[src/rtl/tdc_hit_capture_ctrl.sv]
// Capture sequencer for the CARRY4 start delay line: arms the line, grabs the
// synchronised thermometer on a hit, ones-counts it and issues a timestamp.
module tdc_hit_capture_ctrl #(
  parameter int unsigned NCARRY4     = 46,
  parameter int unsigned COARSE_W    = 16,
  parameter int unsigned FINE_W      = 8,
  parameter int unsigned DEAD_CYCLES = 4
) (
  input  logic                  clk,
  input  logic                  rst,
  input  logic                  enable,
  input  logic [4*NCARRY4-1:0]  taps,
  output logic                  arm,
  output logic                  ts_valid,
  input  logic                  ts_ready,
  output logic [COARSE_W-1:0]   ts_coarse,
  output logic [FINE_W-1:0]     ts_fine,
  output logic                  ts_sat,
  output logic                  busy
);

  localparam int unsigned NTAP   = 4 * NCARRY4;
  localparam int unsigned DEAD_W = 8;

  typedef enum logic [2:0] {
    IDLE,
    ARMED,
    ENCODE,
    OUTPUT,
    DEAD
  } state_t;

  state_t              state;
  logic [NTAP-1:0]     s1, s2, cap;
  logic [COARSE_W-1:0] coarse, c1, c2, cap_coarse;
  logic [DEAD_W-1:0]   dead_cnt;
  logic [FINE_W-1:0]   pop;

  // Two-stage tap synchroniser; c2 tracks the coarse value seen when s1 sampled.
  always_ff @(posedge clk) begin
    if (rst) begin
      s1 <= '0;
      s2 <= '0;
      c1 <= '0;
      c2 <= '0;
    end else begin
      s1 <= taps;
      s2 <= s1;
      c1 <= coarse;
      c2 <= c1;
    end
  end

  always_ff @(posedge clk) begin
    if (rst) begin
      coarse <= '0;
    end else if (enable) begin
      coarse <= coarse + COARSE_W'(1);
    end
  end

  // Ones count of the captured thermometer; bubbles simply don't contribute.
  always_comb begin
    pop = '0;
    for (int i = 0; i < int'(NTAP); i++) begin
      pop = pop + FINE_W'(cap[i]);
    end
  end

  always_ff @(posedge clk) begin
    if (rst) begin
      state      <= IDLE;
      arm        <= 1'b0;
      ts_valid   <= 1'b0;
      ts_coarse  <= '0;
      ts_fine    <= '0;
      ts_sat     <= 1'b0;
      busy       <= 1'b0;
      cap        <= '0;
      cap_coarse <= '0;
      dead_cnt   <= '0;
    end else if (!enable) begin
      state    <= IDLE;
      arm      <= 1'b0;
      ts_valid <= 1'b0;
      busy     <= 1'b0;
    end else begin
      case (state)
        IDLE: begin
          state    <= DEAD;
          busy     <= 1'b1;
          dead_cnt <= DEAD_W'(DEAD_CYCLES);
        end
        ARMED: begin
          if (s2[0]) begin
            cap        <= s2;
            cap_coarse <= c2;
            arm        <= 1'b0;
            state      <= ENCODE;
          end
        end
        ENCODE: begin
          ts_fine   <= pop;
          ts_sat    <= &cap;
          ts_coarse <= cap_coarse;
          ts_valid  <= 1'b1;
          state     <= OUTPUT;
        end
        OUTPUT: begin
          if (ts_ready) begin
            ts_valid <= 1'b0;
            dead_cnt <= DEAD_W'(DEAD_CYCLES);
            state    <= DEAD;
          end
        end
        DEAD: begin
          if (dead_cnt != '0) begin
            dead_cnt <= dead_cnt - DEAD_W'(1);
          end
          // Re-arm only once the hold-off has expired and the chain has drained.
          if ((dead_cnt <= DEAD_W'(1)) && (s2 == '0)) begin
            arm   <= 1'b1;
            state <= ARMED;
          end
        end
        default: begin
          state <= IDLE;
          arm   <= 1'b0;
          busy  <= 1'b0;
        end
      endcase
    end
  end

endmodule
[config.mk]
export PLATFORM = ihp-sg13g2
export DESIGN_NAME = tdc_hit_capture_ctrl
export DESIGN_NICKNAME = d
export VERILOG_FILES = /design/src/rtl/tdc_hit_capture_ctrl.sv
export SDC_FILE = /design/constraint.sdc
export NUM_CORES = 1
export LEC_CHECK = 0
export ABC_AREA = 1
export ABC_CLOCK_PERIOD_IN_PS = 4000
export BUFFER_PORTS_ARGS = -buffer_cell sg13g2_buf_4
export CORE_MARGIN = 22
export CORE_UTILIZATION = 45
export DETAILED_ROUTE_END_ITERATION = 12
export PLACE_DENSITY = 0.69
export SLEW_MARGIN = 25
export SYNTH_ARGS = -nofsm -noshare
export SYNTH_HDL_FRONTEND = slang
export SYNTH_SLANG_ARGS = --single-unit
[constraint.sdc]
create_clock -name clk -period 4 [get_ports clk]
set_clock_uncertainty 0.05 [all_clocks]
set_input_delay 0.8 -clock clk [delete_from_list [all_inputs] [get_ports clk]]
set_output_delay 0.8 -clock clk [all_outputs]
set_load 0.1 [all_outputs]
Yosys cells after proc, flatten, opt, wreduce, memory -nomap -nowiden
Cells that the tools add are included.
- bits in latches: 0
- logic and storage cells: 240
- register bits after elaboration: 655
- memories kept: 0
- bits of input ports: 188
- bits in writable memories: 0
- memory bits (read-only): 0
- output and inout bits: 28
- shift-type cells: 0
- reduce and logical (&&, ||, !) cells: 16
- add/sub/neg operators: 185
- bitwise operators: 2
- div/mod/pow operators: 0
- eq/ne operators: 8
- muxes and demuxes: 13
- multiply operators: 0
- order comparisons: 1
- operators by type and width (cell ; count):
    8-bit by 1-bit adder with 8-bit output ; 176
    184-bit logical NOT ; 1
    184-bit AND reduction ; 1
    8-bit one-hot mux with 3 select lines ; 1
    16-bit by 1-bit adder with 16-bit output, second input constant ; 1
    8-bit 2-to-1 mux ; 2
    3-bit one-hot mux with 5 select lines ; 1
    3-bit 2-to-1 mux ; 3
    3-bit AND reduction ; 3
    7-bit by 1-bit adder with 8-bit output ; 1
    8-bit by 1-bit less-or-equal comparator with 1-bit output, second input constant ; 1
    2-bit != test, second input constant ; 4
    8-bit nonzero test ; 1
    8-bit by 1-bit subtractor with 8-bit output, second input constant ; 1
    6-bit by 1-bit adder with 7-bit output ; 1
    5-bit by 1-bit adder with 6-bit output ; 1
    3-bit by 2-bit equality test with 1-bit output, second input constant ; 2
    4-bit by 1-bit adder with 5-bit output ; 1
    3-bit by 1-bit adder with 4-bit output ; 1
    1-bit one-hot mux with 2 select lines ; 2
    2-bit AND reduction ; 2
    4-bit AND reduction ; 1
    4-bit OR reduction ; 1
    2-bit by 1-bit adder with 3-bit output ; 1
    other kinds (12) ; 15

Logic depth before layout (Yosys ltp)
Gate-level depths: netlist (run 1).
- word-level depth: 183
- depth in mapped cells: 51
- gate-level depth less buffers: 48

Worst setup path after synthesis (run 1)
OpenSTA, ideal clock, no wires.
- path type: flip-flop to flip-flop
- from: reg cap[29]
- to: reg ts_fine[6]
- path buffers: 0
- clock period less this slack: 3.415 ns
- data required time: 3.825 ns
- library setup time: 0.125 ns
- data arrival time: 3.240 ns
- slack: 0.585 ns
- cell stages (with the launch flop): 34
- path through: dfrbpq_1 -> xnor2_1 -> xnor2_1 -> nand2_2 -> a21oi_2 -> xor2_1 -> xnor2_1 -> xnor2_1 -> xnor2_1 -> nand3_1 -> nand2_2 -> nand2_2 -> nand2_2 -> nand2_2 -> and2_1 -> xnor2_1 -> xor2_1 -> xnor2_1 -> nor2_2 -> nor2_2 -> inv_4 -> nand2_2 -> nand3_1 -> and2_1 -> xor2_1 -> xnor2_1 -> xnor2_1 -> nand2_2 -> nand2_2 -> nand2_2 -> nand2_1 -> nand2_2 -> nand2_2 -> a21oi_2
- cells in the longest elaborated chain, start to end: 155
- ends and longest elaborated chain (what ; RTL line ; text):
    start, declared ; 34 ; logic [NTAP-1:0] s1, s2, cap;
    start signal, assigned ; 79 ; cap <= '0;
    start signal, assigned ; 96 ; cap <= s2;
    8-bit by 1-bit adder with 8-bit output (155 in series) ; 66 ; pop = pop + FINE_W'(cap[i]);
    end signal, assigned ; 103 ; ts_fine <= pop;
    end, declared ; 17 ; output logic [FINE_W-1:0] ts_fine,
Every way passes these cells.
A chain may end at the register's enable or synchronous reset.

Worst setup path after layout (run 1)
- from: reg cap[31]
- to: reg ts_fine[7]
- cells in the longest elaborated chain, start to end: 153
- ends and longest elaborated chain (what ; RTL line):
    8-bit by 1-bit adder with 8-bit output (153 in series) ; 66
Every way passes these cells.

==> impl_results.md, run 1 <==
* Top_reg_cell synth: dfrbpq_1
* # rows at 93
* Crit end category: flip-flop
* Worst skew pair latency at 370 ps
* Fin crit period at 3870 ps
* Clock tree buffer depth at 3
* CP max FO at 4
* Placed Instance Area at 64,500 um2
* Final hold violation count at 0
* Top-count cell post-synth: dfrbpq_1
* Synth unique cells at 34
* WS Path Type: flip-flop to flip-flop
* Critical Path AT at 4040 ps
* Clock root cell: buf_16
* RR Startpoint: cap[31]$_SDFFE_PP0P_
* Global Route Usage Sum at 8.70%
* CP most frequent cell: nand3_1
* Syn Std Cell Area at 56,400 um2
* Flop-to-flop setup slack at 130 ps
* Synth warn at 1
* Final wirelength at 108,000 um
* Port Buffer Count at 215
* Die X-Extent at 398 um
* Largest stage delay, worst path at 200 ps
* Hold path endpoint: c2[13]$_SDFF_PP0_
* Worst Reg-to-Reg Cells at 38
* Status: finished, violations left
* Initial antenna violation count at 0
* #FFs+latches synth at 655
* F_max at 258 MHz
* Top post-synthesis cells by count: dfrbpq_1, nor2b_1, inv_1
* Violated checks: max-fanout violations
* First-pass GRT wire length at 161,000 um
* Dpl hpwl at 87,200 um
* Hold path start: c1[13]$_SDFF_PP0_
* Avg Cell Area, Syn at 16.6 um2
* Diodes inserted at 0
* Ports at 216
* Capturing point of the worst reg2reg path: ts_fine[7]$_SDFFE_PP0P_
* Vias after detailed routing at 23,600
* Clock H-tree levels at 4
* RSZ-0062 raised after global routing: true
* PD cells at 226 nW/um2
* Period utilization at 96.8%
* Sequential cell area at 32,100 um2
* Leak Pwr at 3780 nW
* Largest cells by area after synthesis: dfrbpq_1, nor2b_1, a21oi_1, xnor2_1, nand2_1
* Vias in the first global route at 23,800
* Total power at 15.9 mW
* Initial DRC Count at 1,021
* Share of layout cells above drive strength 1 at 12.4%
* Layout net count at 4,694
* Tapcell count at 0
* Mapped Cells at 3,399
* Min-Delay Path Class: flip-flop to flip-flop
* Drt pass-1 iters at 5
* Yosys top cell area share at 56.8%
* Max-slew violation total from the final report at 0
* Fin area at 70,600 um2
* Clock sinks at 655
* Hold Path Depth at 1
* Hold slack at 203 ps
* Least-Margin Pin Slew at 628 ps
* Routed length per placed instance at 23.9 um
* Number of max-cap violations at 0
* Sequential area share after synthesis at 56.8%
* Pin count of the biggest net entering global routing at 17
* Area Growth Syn to Fin at 25.1%
* # setup viols final at 0
* Die H at 398 um
* Core Box Area at 124,000 um2
* Multi-input gate area at 21,200 um2
* DRC viols at 0
* Initial Util at 45.4%
* Final core occ at 56.8%
* Clk slew on worst S/H paths at 30 ps
* Max-fanout violation count at 1
* Sum Neg Setup Slack at 0 ps
* GPL Wtd Cong at 0.514
* CTS tree: done
* Leading area contributor after synthesis: dfrbpq_1
* Total congestion overflow at 0
* Critical path launch point type: flip-flop
* WP data required at 4170 ps
* Post-DRT Antenna Nets at 0
* Die area at 159,000 um2
* Fillers at 6,694
* CTS buffer count at 99
* DR vias/cell at 5.22
* Relative slew slack at 75.0%
* Slowest cell on the critical path: dfrbpq_2
* Max VDD drop at 7530 uV
where the power goes:
group	switching (mW)	internal [mW]
Sequential	0.0564	9.08
Clock	1.98	4.09
Combinational	0.404	0.318
Total	2.44	13.5
metrics by stage:
stage                     setup WS (ps)  std cells
final                               130       4519
after global routing               -288       4519
after detailed placement           73.8       4315
after CTS                          71.4       4429
after global placement              205       4315
after floorplan                     585       4053
final cells by class:
cell class | count | share of cell area [%]
clock buffers | 113 | 7.26
clock inverters | 1 | 0.00771
inverters | 396 | 3.12
flip-flops and latches | 655 | 45.5
repair buffers | 493 | 7.37
tie cells | 655 | 6.73
multi-input cells | 2206 | 30.0
cell usage in the layout (no fill, tap or decap), types with 13 or more instances in the layout:
cell type / count
buf_2: 15
nor2_1: 127
nand2b_1: 29
inv_2: 22
tiehi: 655
nor2_2: 13
nand2_1: 313
buf_1: 258
nor3_1: 22
xnor2_1: 195
o21ai_1: 247
buf_16: 113
dfrbpq_1: 648
buf_4: 220
nand3_1: 159
nor2b_1: 428
nor4_1: 77
a21oi_2: 37
inv_1: 374
nand2_2: 125
nand4_1: 33
a21oi_1: 332
xor2_1: 41
sequential cells by signal, summed over array words and instances (netlist names):
register,cells
cap,184
ts_coarse,16
ts_fine,8
dead_cnt,8
c1,16
s1,184
state,3
ts_valid,1
coarse,16
ts_sat,1
c2,16
busy,1
cap_coarse,16
arm,1
s2,184
critical path, delay by kind of cell, from the launching register on:
| family | cells | cell delay, ps |
|---|---|---|
| buffers and inverters | 2 | 230 |
| and+or+nand+nor | 30 | 2500 |
| DFF | 1 | 200 |
| AOI/OAI and AO/OA | 2 | 150 |
| xor gates and xnor gates | 4 | 590 |
kinds of logic (layout without fill, tap and decap cells):
family	count (synthesis)	count (layout)	share of synthesized area [%]
buf+inv	537	1003	6.04
flops	655	655	56.8
simple gates	1353	1353	20.9
xor+xnor	236	236	6.07
other cells	1	655	0.0129
compound gates	617	617	10.1
worst max path at each step:
stage               cells after the start                       to                 start  slack [ps]
finish                                 38  ts_fine[7]$_SDFFE_PP0P_  cap[31]$_SDFFE_PP0P_         130
global placement                       35  ts_fine[6]$_SDFFE_PP0P_  cap[83]$_SDFFE_PP0P_         210
global route                           38  ts_fine[7]$_SDFFE_PP0P_  cap[83]$_SDFFE_PP0P_        -290
floorplan                              33  ts_fine[6]$_SDFFE_PP0P_  cap[29]$_SDFFE_PP0P_         580
CTS                                    37  ts_fine[6]$_SDFFE_PP0P_  cap[17]$_SDFFE_PP0P_          70
detailed placement                     36  ts_fine[6]$_SDFFE_PP0P_  cap[17]$_SDFFE_PP0P_          70
layer usage:
metal   vias to the layer above  routed length [um]  GRT usage (%)
Metal1                    13000                   -              -
Metal3                      415               48000           14.3
Metal4                        6                3460          0.206
Metal2                    10200               56300           20.9
Metal5                        -                  48              0
what timing repair did:
action,in CTS,in global routing
setup buffers,0,90
setup endpoints to repair,0,7
gates resized for setup,0,84
hold buffers,0,0
No activity file was read; power rests on OpenSTA's default activity.
==> run 2, diff against run 1 <==
--- a/config.mk
+++ b/config.mk
@@ -11,7 +11,7 @@
 export CORE_MARGIN = 22
 export CORE_UTILIZATION = 45
 export DETAILED_ROUTE_END_ITERATION = 12
-export PLACE_DENSITY = 0.69
+export HOLD_SLACK_MARGIN = 0.06
 export SLEW_MARGIN = 25
 export SYNTH_ARGS = -nofsm -noshare
 export SYNTH_HDL_FRONTEND = slang
==> impl_results.md, run 2 (synthesis gave the netlist of run 1 again) <==
* Diodes inserted at 0
* Cts hold-fix bufs at 0
* Pin count of the biggest net entering global routing at 17
* DR vias/cell at 5.19
* Global Route Usage Sum at 8.70%
* WP data required at 4170 ps
* Largest stage delay, worst path at 200 ps
* Clock root cell: buf_16
* CP most frequent cell: nand2_2
* DRC viols at 0
* Die H at 398 um
* PD cells at 226 nW/um2
* Largest delay share family, worst path: simple AND/OR/NAND/NOR gates
* Clk slew on worst S/H paths at 20 ps
* Initial Util at 45.4%
* Final core occ at 56.8%
* Clock tree buffer depth at 3
* Pre-CTS setup slack at 111 ps
* Slowest cell on the critical path: xnor2_1
* RSZ-0062 raised after global routing: true
* Final worst-path setup slack at 123 ps
* Max-fanout violation count at 1
* Multi-input gate area at 21,200 um2
* Clock sinks at 655
* Critical Path AT at 4050 ps
* Non-Filler Instances at 4,511
* Total congestion overflow at 0
* Crit end category: flip-flop
* WS Path Type: flip-flop to flip-flop
* Final wirelength at 107,000 um
* Share of layout cells above drive strength 1 at 12.7%
* Critical path launch point type: flip-flop
* Min-Delay Path Class: flip-flop to flip-flop
* Ports at 216
* CTS buffer count at 99
* Sequential cell area at 32,100 um2
* Max VDD drop at 6420 uV
* Vias in the first global route at 24,100
* Number of max-cap violations at 0
* Port Buffer Count at 215
* # rows at 93
* Largest registers: cap x184, s1 x184, s2 x184
* Relative slew slack at 76.8%
* Worst skew pair latency at 380 ps
* Crit path buf inv count at 8
* Clock H-tree levels at 4
* Die area at 159,000 um2
* Leak Pwr at 3790 nW
* Vias after detailed routing at 23,400
* # setup viols final at 0
* Max-slew violation total from the final report at 0
* Commonest cells after routing, fill and taps aside: tiehi, dfrbpq_1, nor2b_1, inv_1, a21oi_1
* Die X-Extent at 398 um
* Core Box Area at 124,000 um2
* Final hold violation count at 0
* Status: finished, violations left
* Violated checks: max-fanout violations
* Least-Margin Pin Slew at 582 ps
* First-pass GRT wire length at 161,000 um
* Total power at 15.9 mW
* Routed length per placed instance at 23.8 um
* Drt pass-1 iters at 4
* Initial antenna violation count at 0
* GPL Wtd Cong at 0.515
* Tapcell count at 0
* Area Growth Syn to Fin at 25.0%
* Initial DRC Count at 1,030
* F_max at 258 MHz
* Commonest non-fill, non-tap cell in the layout: tiehi
* Period utilization at 96.9%
* CP max FO at 3
* Fillers at 6,675
* CTS tree: done
* Fin crit period at 3880 ps
* Dpl hpwl at 86,900 um
* Inst Count DP at 4,320
* Post-DRT Antenna Nets at 0
* Layout net count at 4,686
## run 2: final cells by class
| type | count | share of cell area, % |
|---|---|---|
| timing repair buffer | 485 | 7.30 |
| sequential | 655 | 45.5 |
| clock buffer | 113 | 7.26 |
| inverter | 396 | 3.13 |
| tie | 655 | 6.74 |
| clock inverter | 1 | 0.00771 |
| multi-input combinational | 2206 | 30.1 |
## run 2: path summary, 6_finish.rpt
path / startpoint / to / slack (ps) / cells after the start
max: cap[37]$_SDFFE_PP0P_ / ts_fine[6]$_SDFFE_PP0P_ / 120 / 43
max reg2reg: cap[37]$_SDFFE_PP0P_ / ts_fine[6]$_SDFFE_PP0P_ / 120 / 43
min: c1[3]$_SDFF_PP0_ / c2[3]$_SDFF_PP0_ / 200 / 1
min reg2reg: c1[3]$_SDFF_PP0_ / c2[3]$_SDFF_PP0_ / 200 / 1
## run 2: timing repair
item,4_1_cts,5_1_grt
setup buffers,0,77
resized for setup,0,95
endpoints found under the setup margin,0,7
## run 2: metal layers
layer	global-route usage, %	wire [um]	share of wire (%)	up-vias
Metal3	14.9	49200	46	335
Metal5	0	58	0.054	-
Metal1	-	-	-	13000
Metal4	0.243	2650	2.5	4
Metal2	20.2	55300	52	10100
## run 2: power breakdown
group	switching (mW)	total [mW]	internal [mW]
registers	0.0540	9.13	9.08
clock network	1.98	6.08	4.10
logic	0.404	0.721	0.316
## run 2: stage by stage
stage          TNS [ps]  area, um2  hold slack (ps)
6_report              0      70600              205
5_1_grt            -686      70600              196
4_1_cts               0      69600              195
3_5_place_dp          0      64500              198
3_3_place_gp          0      64500              197
2_1_floorplan         0      61200              196
## run 2: worst register-to-register path: cells and delay by family, from the launching register on
kind	cells	stage delay, ps
compound gates	3	240
xor+xnor	6	940
buf+inv	8	610
simple gates	26	1730
flops	1	180
==> run 3, diff against run 2 <==
--- a/config.mk
+++ b/config.mk
@@ -5,13 +5,13 @@
 export SDC_FILE = /design/constraint.sdc
 export NUM_CORES = 1
 export LEC_CHECK = 0
-export ABC_AREA = 1
 export ABC_CLOCK_PERIOD_IN_PS = 4000
 export BUFFER_PORTS_ARGS = -buffer_cell sg13g2_buf_4
 export CORE_MARGIN = 22
 export CORE_UTILIZATION = 45
 export DETAILED_ROUTE_END_ITERATION = 12
 export HOLD_SLACK_MARGIN = 0.06
+export PLACE_DENSITY = 0.75
 export SLEW_MARGIN = 25
 export SYNTH_ARGS = -nofsm -noshare
 export SYNTH_HDL_FRONTEND = slang
==> impl_results.md, run 3 <==
* Max VDD drop at 6980 uV
* Commonest cells after routing, fill and taps aside: tiehi, dfrbpq_1, nand2_1, nor2b_1, a21oi_1
* Worst skew pair latency at 370 ps
* PD cells at 215 nW/um2
* Clock H-tree levels at 4
* # setup viols final at 2
* Synth unique cells at 37
* Hold path start: s1[122]$_SDFF_PP0_
* CTS buffer count at 99
* Fin crit period at 4010 ps
* Dpl hpwl at 93,500 um
* Total power at 15.6 mW
* Routed length per placed instance at 25.3 um
* Mapped Cells at 3,611
* Vias after detailed routing at 25,600
* Ports at 216
* Main combinational cell family by area after synthesis: simple AND/OR/NAND/NOR gates
* Die X-Extent at 409 um
* Relative slew slack at 72.3%
* Avg Cell Area, Syn at 16.6 um2
* Hold Path Depth at 1
* Largest registers: cap x184, s1 x184, s2 x184
* Worst Reg-to-Reg Cells at 26
* Initial Util at 45.3%
* Initial antenna violation count at 0
* DRC viols at 0
* Max-slew violation total from the final report at 0
* Simple logic cell fraction of the synthesized area at 22.5%
* Metal2 WL at 62,900 um
* Top post-synthesis cells by count: dfrbpq_1, nand2_1, nor2b_1
* #FFs+latches synth at 655
* # rows at 96
* Power Internal at 13.4 mW
* Die H at 409 um
* Drt pass-1 iters at 5
* Syn Std Cell Area at 59,900 um2
* Share of layout cells above drive strength 1 at 8.48%
* Compound-Gate Fraction of Synth Area at 9.70%
* Flop-to-flop setup slack at -10 ps
* Final worst-path setup slack at -14.2 ps
* Clock Power Share at 38.7%
* Largest cells by area after synthesis: dfrbpq_1, nand2_1, nor2b_1, xnor2_1, a21oi_1
* CTS tree: done
* Core Box Area at 132,000 um2
* F_max at 249 MHz
* Post-DRT Antenna Nets at 0
* Capturing point of the worst reg2reg path: ts_fine[6]$_SDFFE_PP0P_
* Clk slew on worst S/H paths at 30 ps
* Layout net count at 4,753
* Synth warn at 1
* Clock sinks at 655
* Critical path launch point type: flip-flop
* Final core occ at 54.9%
* Final wirelength at 116,000 um
* Clock root cell: buf_16
* Min-Delay Path Class: flip-flop to flip-flop
* Crit end category: flip-flop
* Critical Path AT at 4180 ps
* Sequential area share after synthesis at 53.6%
* Tapcell count at 0
* Pin count of the biggest net entering global routing at 17
* Max-fanout violation count at 1
* Hold path endpoint: s2[122]$_SDFF_PP0_
* RR Startpoint: cap[51]$_SDFFE_PP0P_
* Wire length on Metal4 at 4710 um
* Sequential share of power at 58.5%
* Top-count cell post-synth: dfrbpq_1
* Global Route Usage Sum at 8.92%
* Inst Count DP at 4,394
* Combinational power share at 2.8%
* Period utilization at 100%
* Area Growth Syn to Fin at 21.1%
* Port Buffer Count at 215
* WL Metal3 at 48,000 um
* RSZ-0062 raised after global routing: true
* WS Path Type: flip-flop to flip-flop
* Violated checks: max-fanout violations, negative setup slack
* Leak Pwr at 4160 nW
* WP data required at 4170 ps
* Leading area contributor after synthesis: dfrbpq_1
* Clock tree buffer depth at 3
* Status: finished, violations left
* Die area at 167,000 um2
* Total congestion overflow at 0
* GPL Wtd Cong at 0.524
* Final hold violation count at 0
* Top_reg_cell synth: dfrbpq_1
* Non-Filler Instances at 4,579
* Commonest non-fill, non-tap cell in the layout: tiehi
* Number of max-cap violations at 0
* DR vias/cell at 5.60
* CP max FO at 4
* Switching portion of total power at 14.2%
* Initial DRC Count at 1,408
* Cts hold-fix bufs at 0
* Mux cell area share after synthesis at 0.394%
* First-pass GRT wire length at 174,000 um
* Least-Margin Pin Slew at 694 ps
* P_sw at 2.21 mW
* Vias in the first global route at 25,200
* Post-synthesis xor/xnor area fraction at 8.19%
* Yosys top cell area share at 53.6%
run 3: cell count changes in the layout (fill, tap and decap cells not counted), sizes merged, moves of 42 or more:
cell / change
a21o: +58
nand2: +170
buf: +87
xnor2: +61
nand3: -115
nand4: +42
o21ai: -108
inv: -353
run 3: through the flow:
stage,setup TNS [ps],worst slack (ps),hold WS [ps],area [um2]
floorplan,0,271,196,64600
global placement,-58.9,-23.6,197,66700
detailed placement,-379,-136,198,66700
CTS,0,2.60,198,72000
global route,-1140,-357,164,72500
finish,-27.6,-14.2,197,72500
run 3: power groups by stage:
stage	Sequential (mW)	Clock (mW)	Combinational (mW)
floorplan	9.15	0	0.258
global route	9.11	6.33	0.490
global placement	9.17	0	0.419
CTS	9.11	6.09	0.428
detailed placement	9.17	0	0.424
finish	9.11	6.03	0.438
run 3: critical path, cell delays in order, from the launching register on:
cell      delay (ps)
dfrbpq_1         230
xnor2_1          120
xnor2_1          140
xnor2_1          180
xnor2_1          130
buf_2            120
xnor2_1          100
xor2_1           220
xnor2_1          190
xor2_1           160
xnor2_1          150
xnor2_1          160
xnor2_1          230
nor2_2            90
a221oi_1         170
nand4_1          170
xnor2_1          150
a21o_2           150
nand3_1          100
a221oi_1         200
buf_2            130
nor3_2            40
or4_1            170
nand3_1           80
and3_1           120
o21ai_1           70
a21oi_2           80
run 3: layout make-up:
cell class,count,area (um2)
fillers,7081,59700
flip-flops and latches,655,32100
multi-input cells,2539,24500
repair buffers,572,5810
clock buffers,113,5130
tie cells,655,4750
inverters,43,234
clock inverters,1,5.44
diodes,1,5.44
run 3: worst max-delay path by stage:
stage / startpoint / to / cells after the start
finish: cap[51]$_SDFFE_PP0P_ / ts_fine[6]$_SDFFE_PP0P_ / 26
detailed placement: cap[51]$_SDFFE_PP0P_ / ts_fine[6]$_SDFFE_PP0P_ / 25
floorplan: cap[133]$_SDFFE_PP0P_ / ts_fine[7]$_SDFFE_PP0P_ / 30
global route: cap[133]$_SDFFE_PP0P_ / ts_fine[7]$_SDFFE_PP0P_ / 27
global placement: cap[51]$_SDFFE_PP0P_ / ts_fine[6]$_SDFFE_PP0P_ / 25
CTS: cap[157]$_SDFFE_PP0P_ / ts_fine[6]$_SDFFE_PP0P_ / 25
run 3: routing by layer:
metal / global-route usage, % / share of wire (%) / vias to the layer above
Metal1: - / - / 13600
Metal2: 22.7 / 54 / 11400
Metal3: 13.7 / 41 / 675
Metal4: 0.174 / 4.1 / 15
Metal5: 0 / 0.15 / -
run 3: logic make-up after synthesis:
group | after synthesis
XOR/XNOR | 338
AND/OR/NAND/NOR | 1588
other | 1
multiplexers | 13
AO/OA/AOI/OAI | 600
flip-flops | 655
buffers and inverters | 416
run 3: repair_timing:
| action | 4_1_cts | 5_1_grt |
|---|---|---|
| endpoints found under the setup margin | 3 | 5 |
| setup buffers | 8 | 62 |
| gates resized for setup | 0 | 19 |
| pin swaps | 7 | 73 |
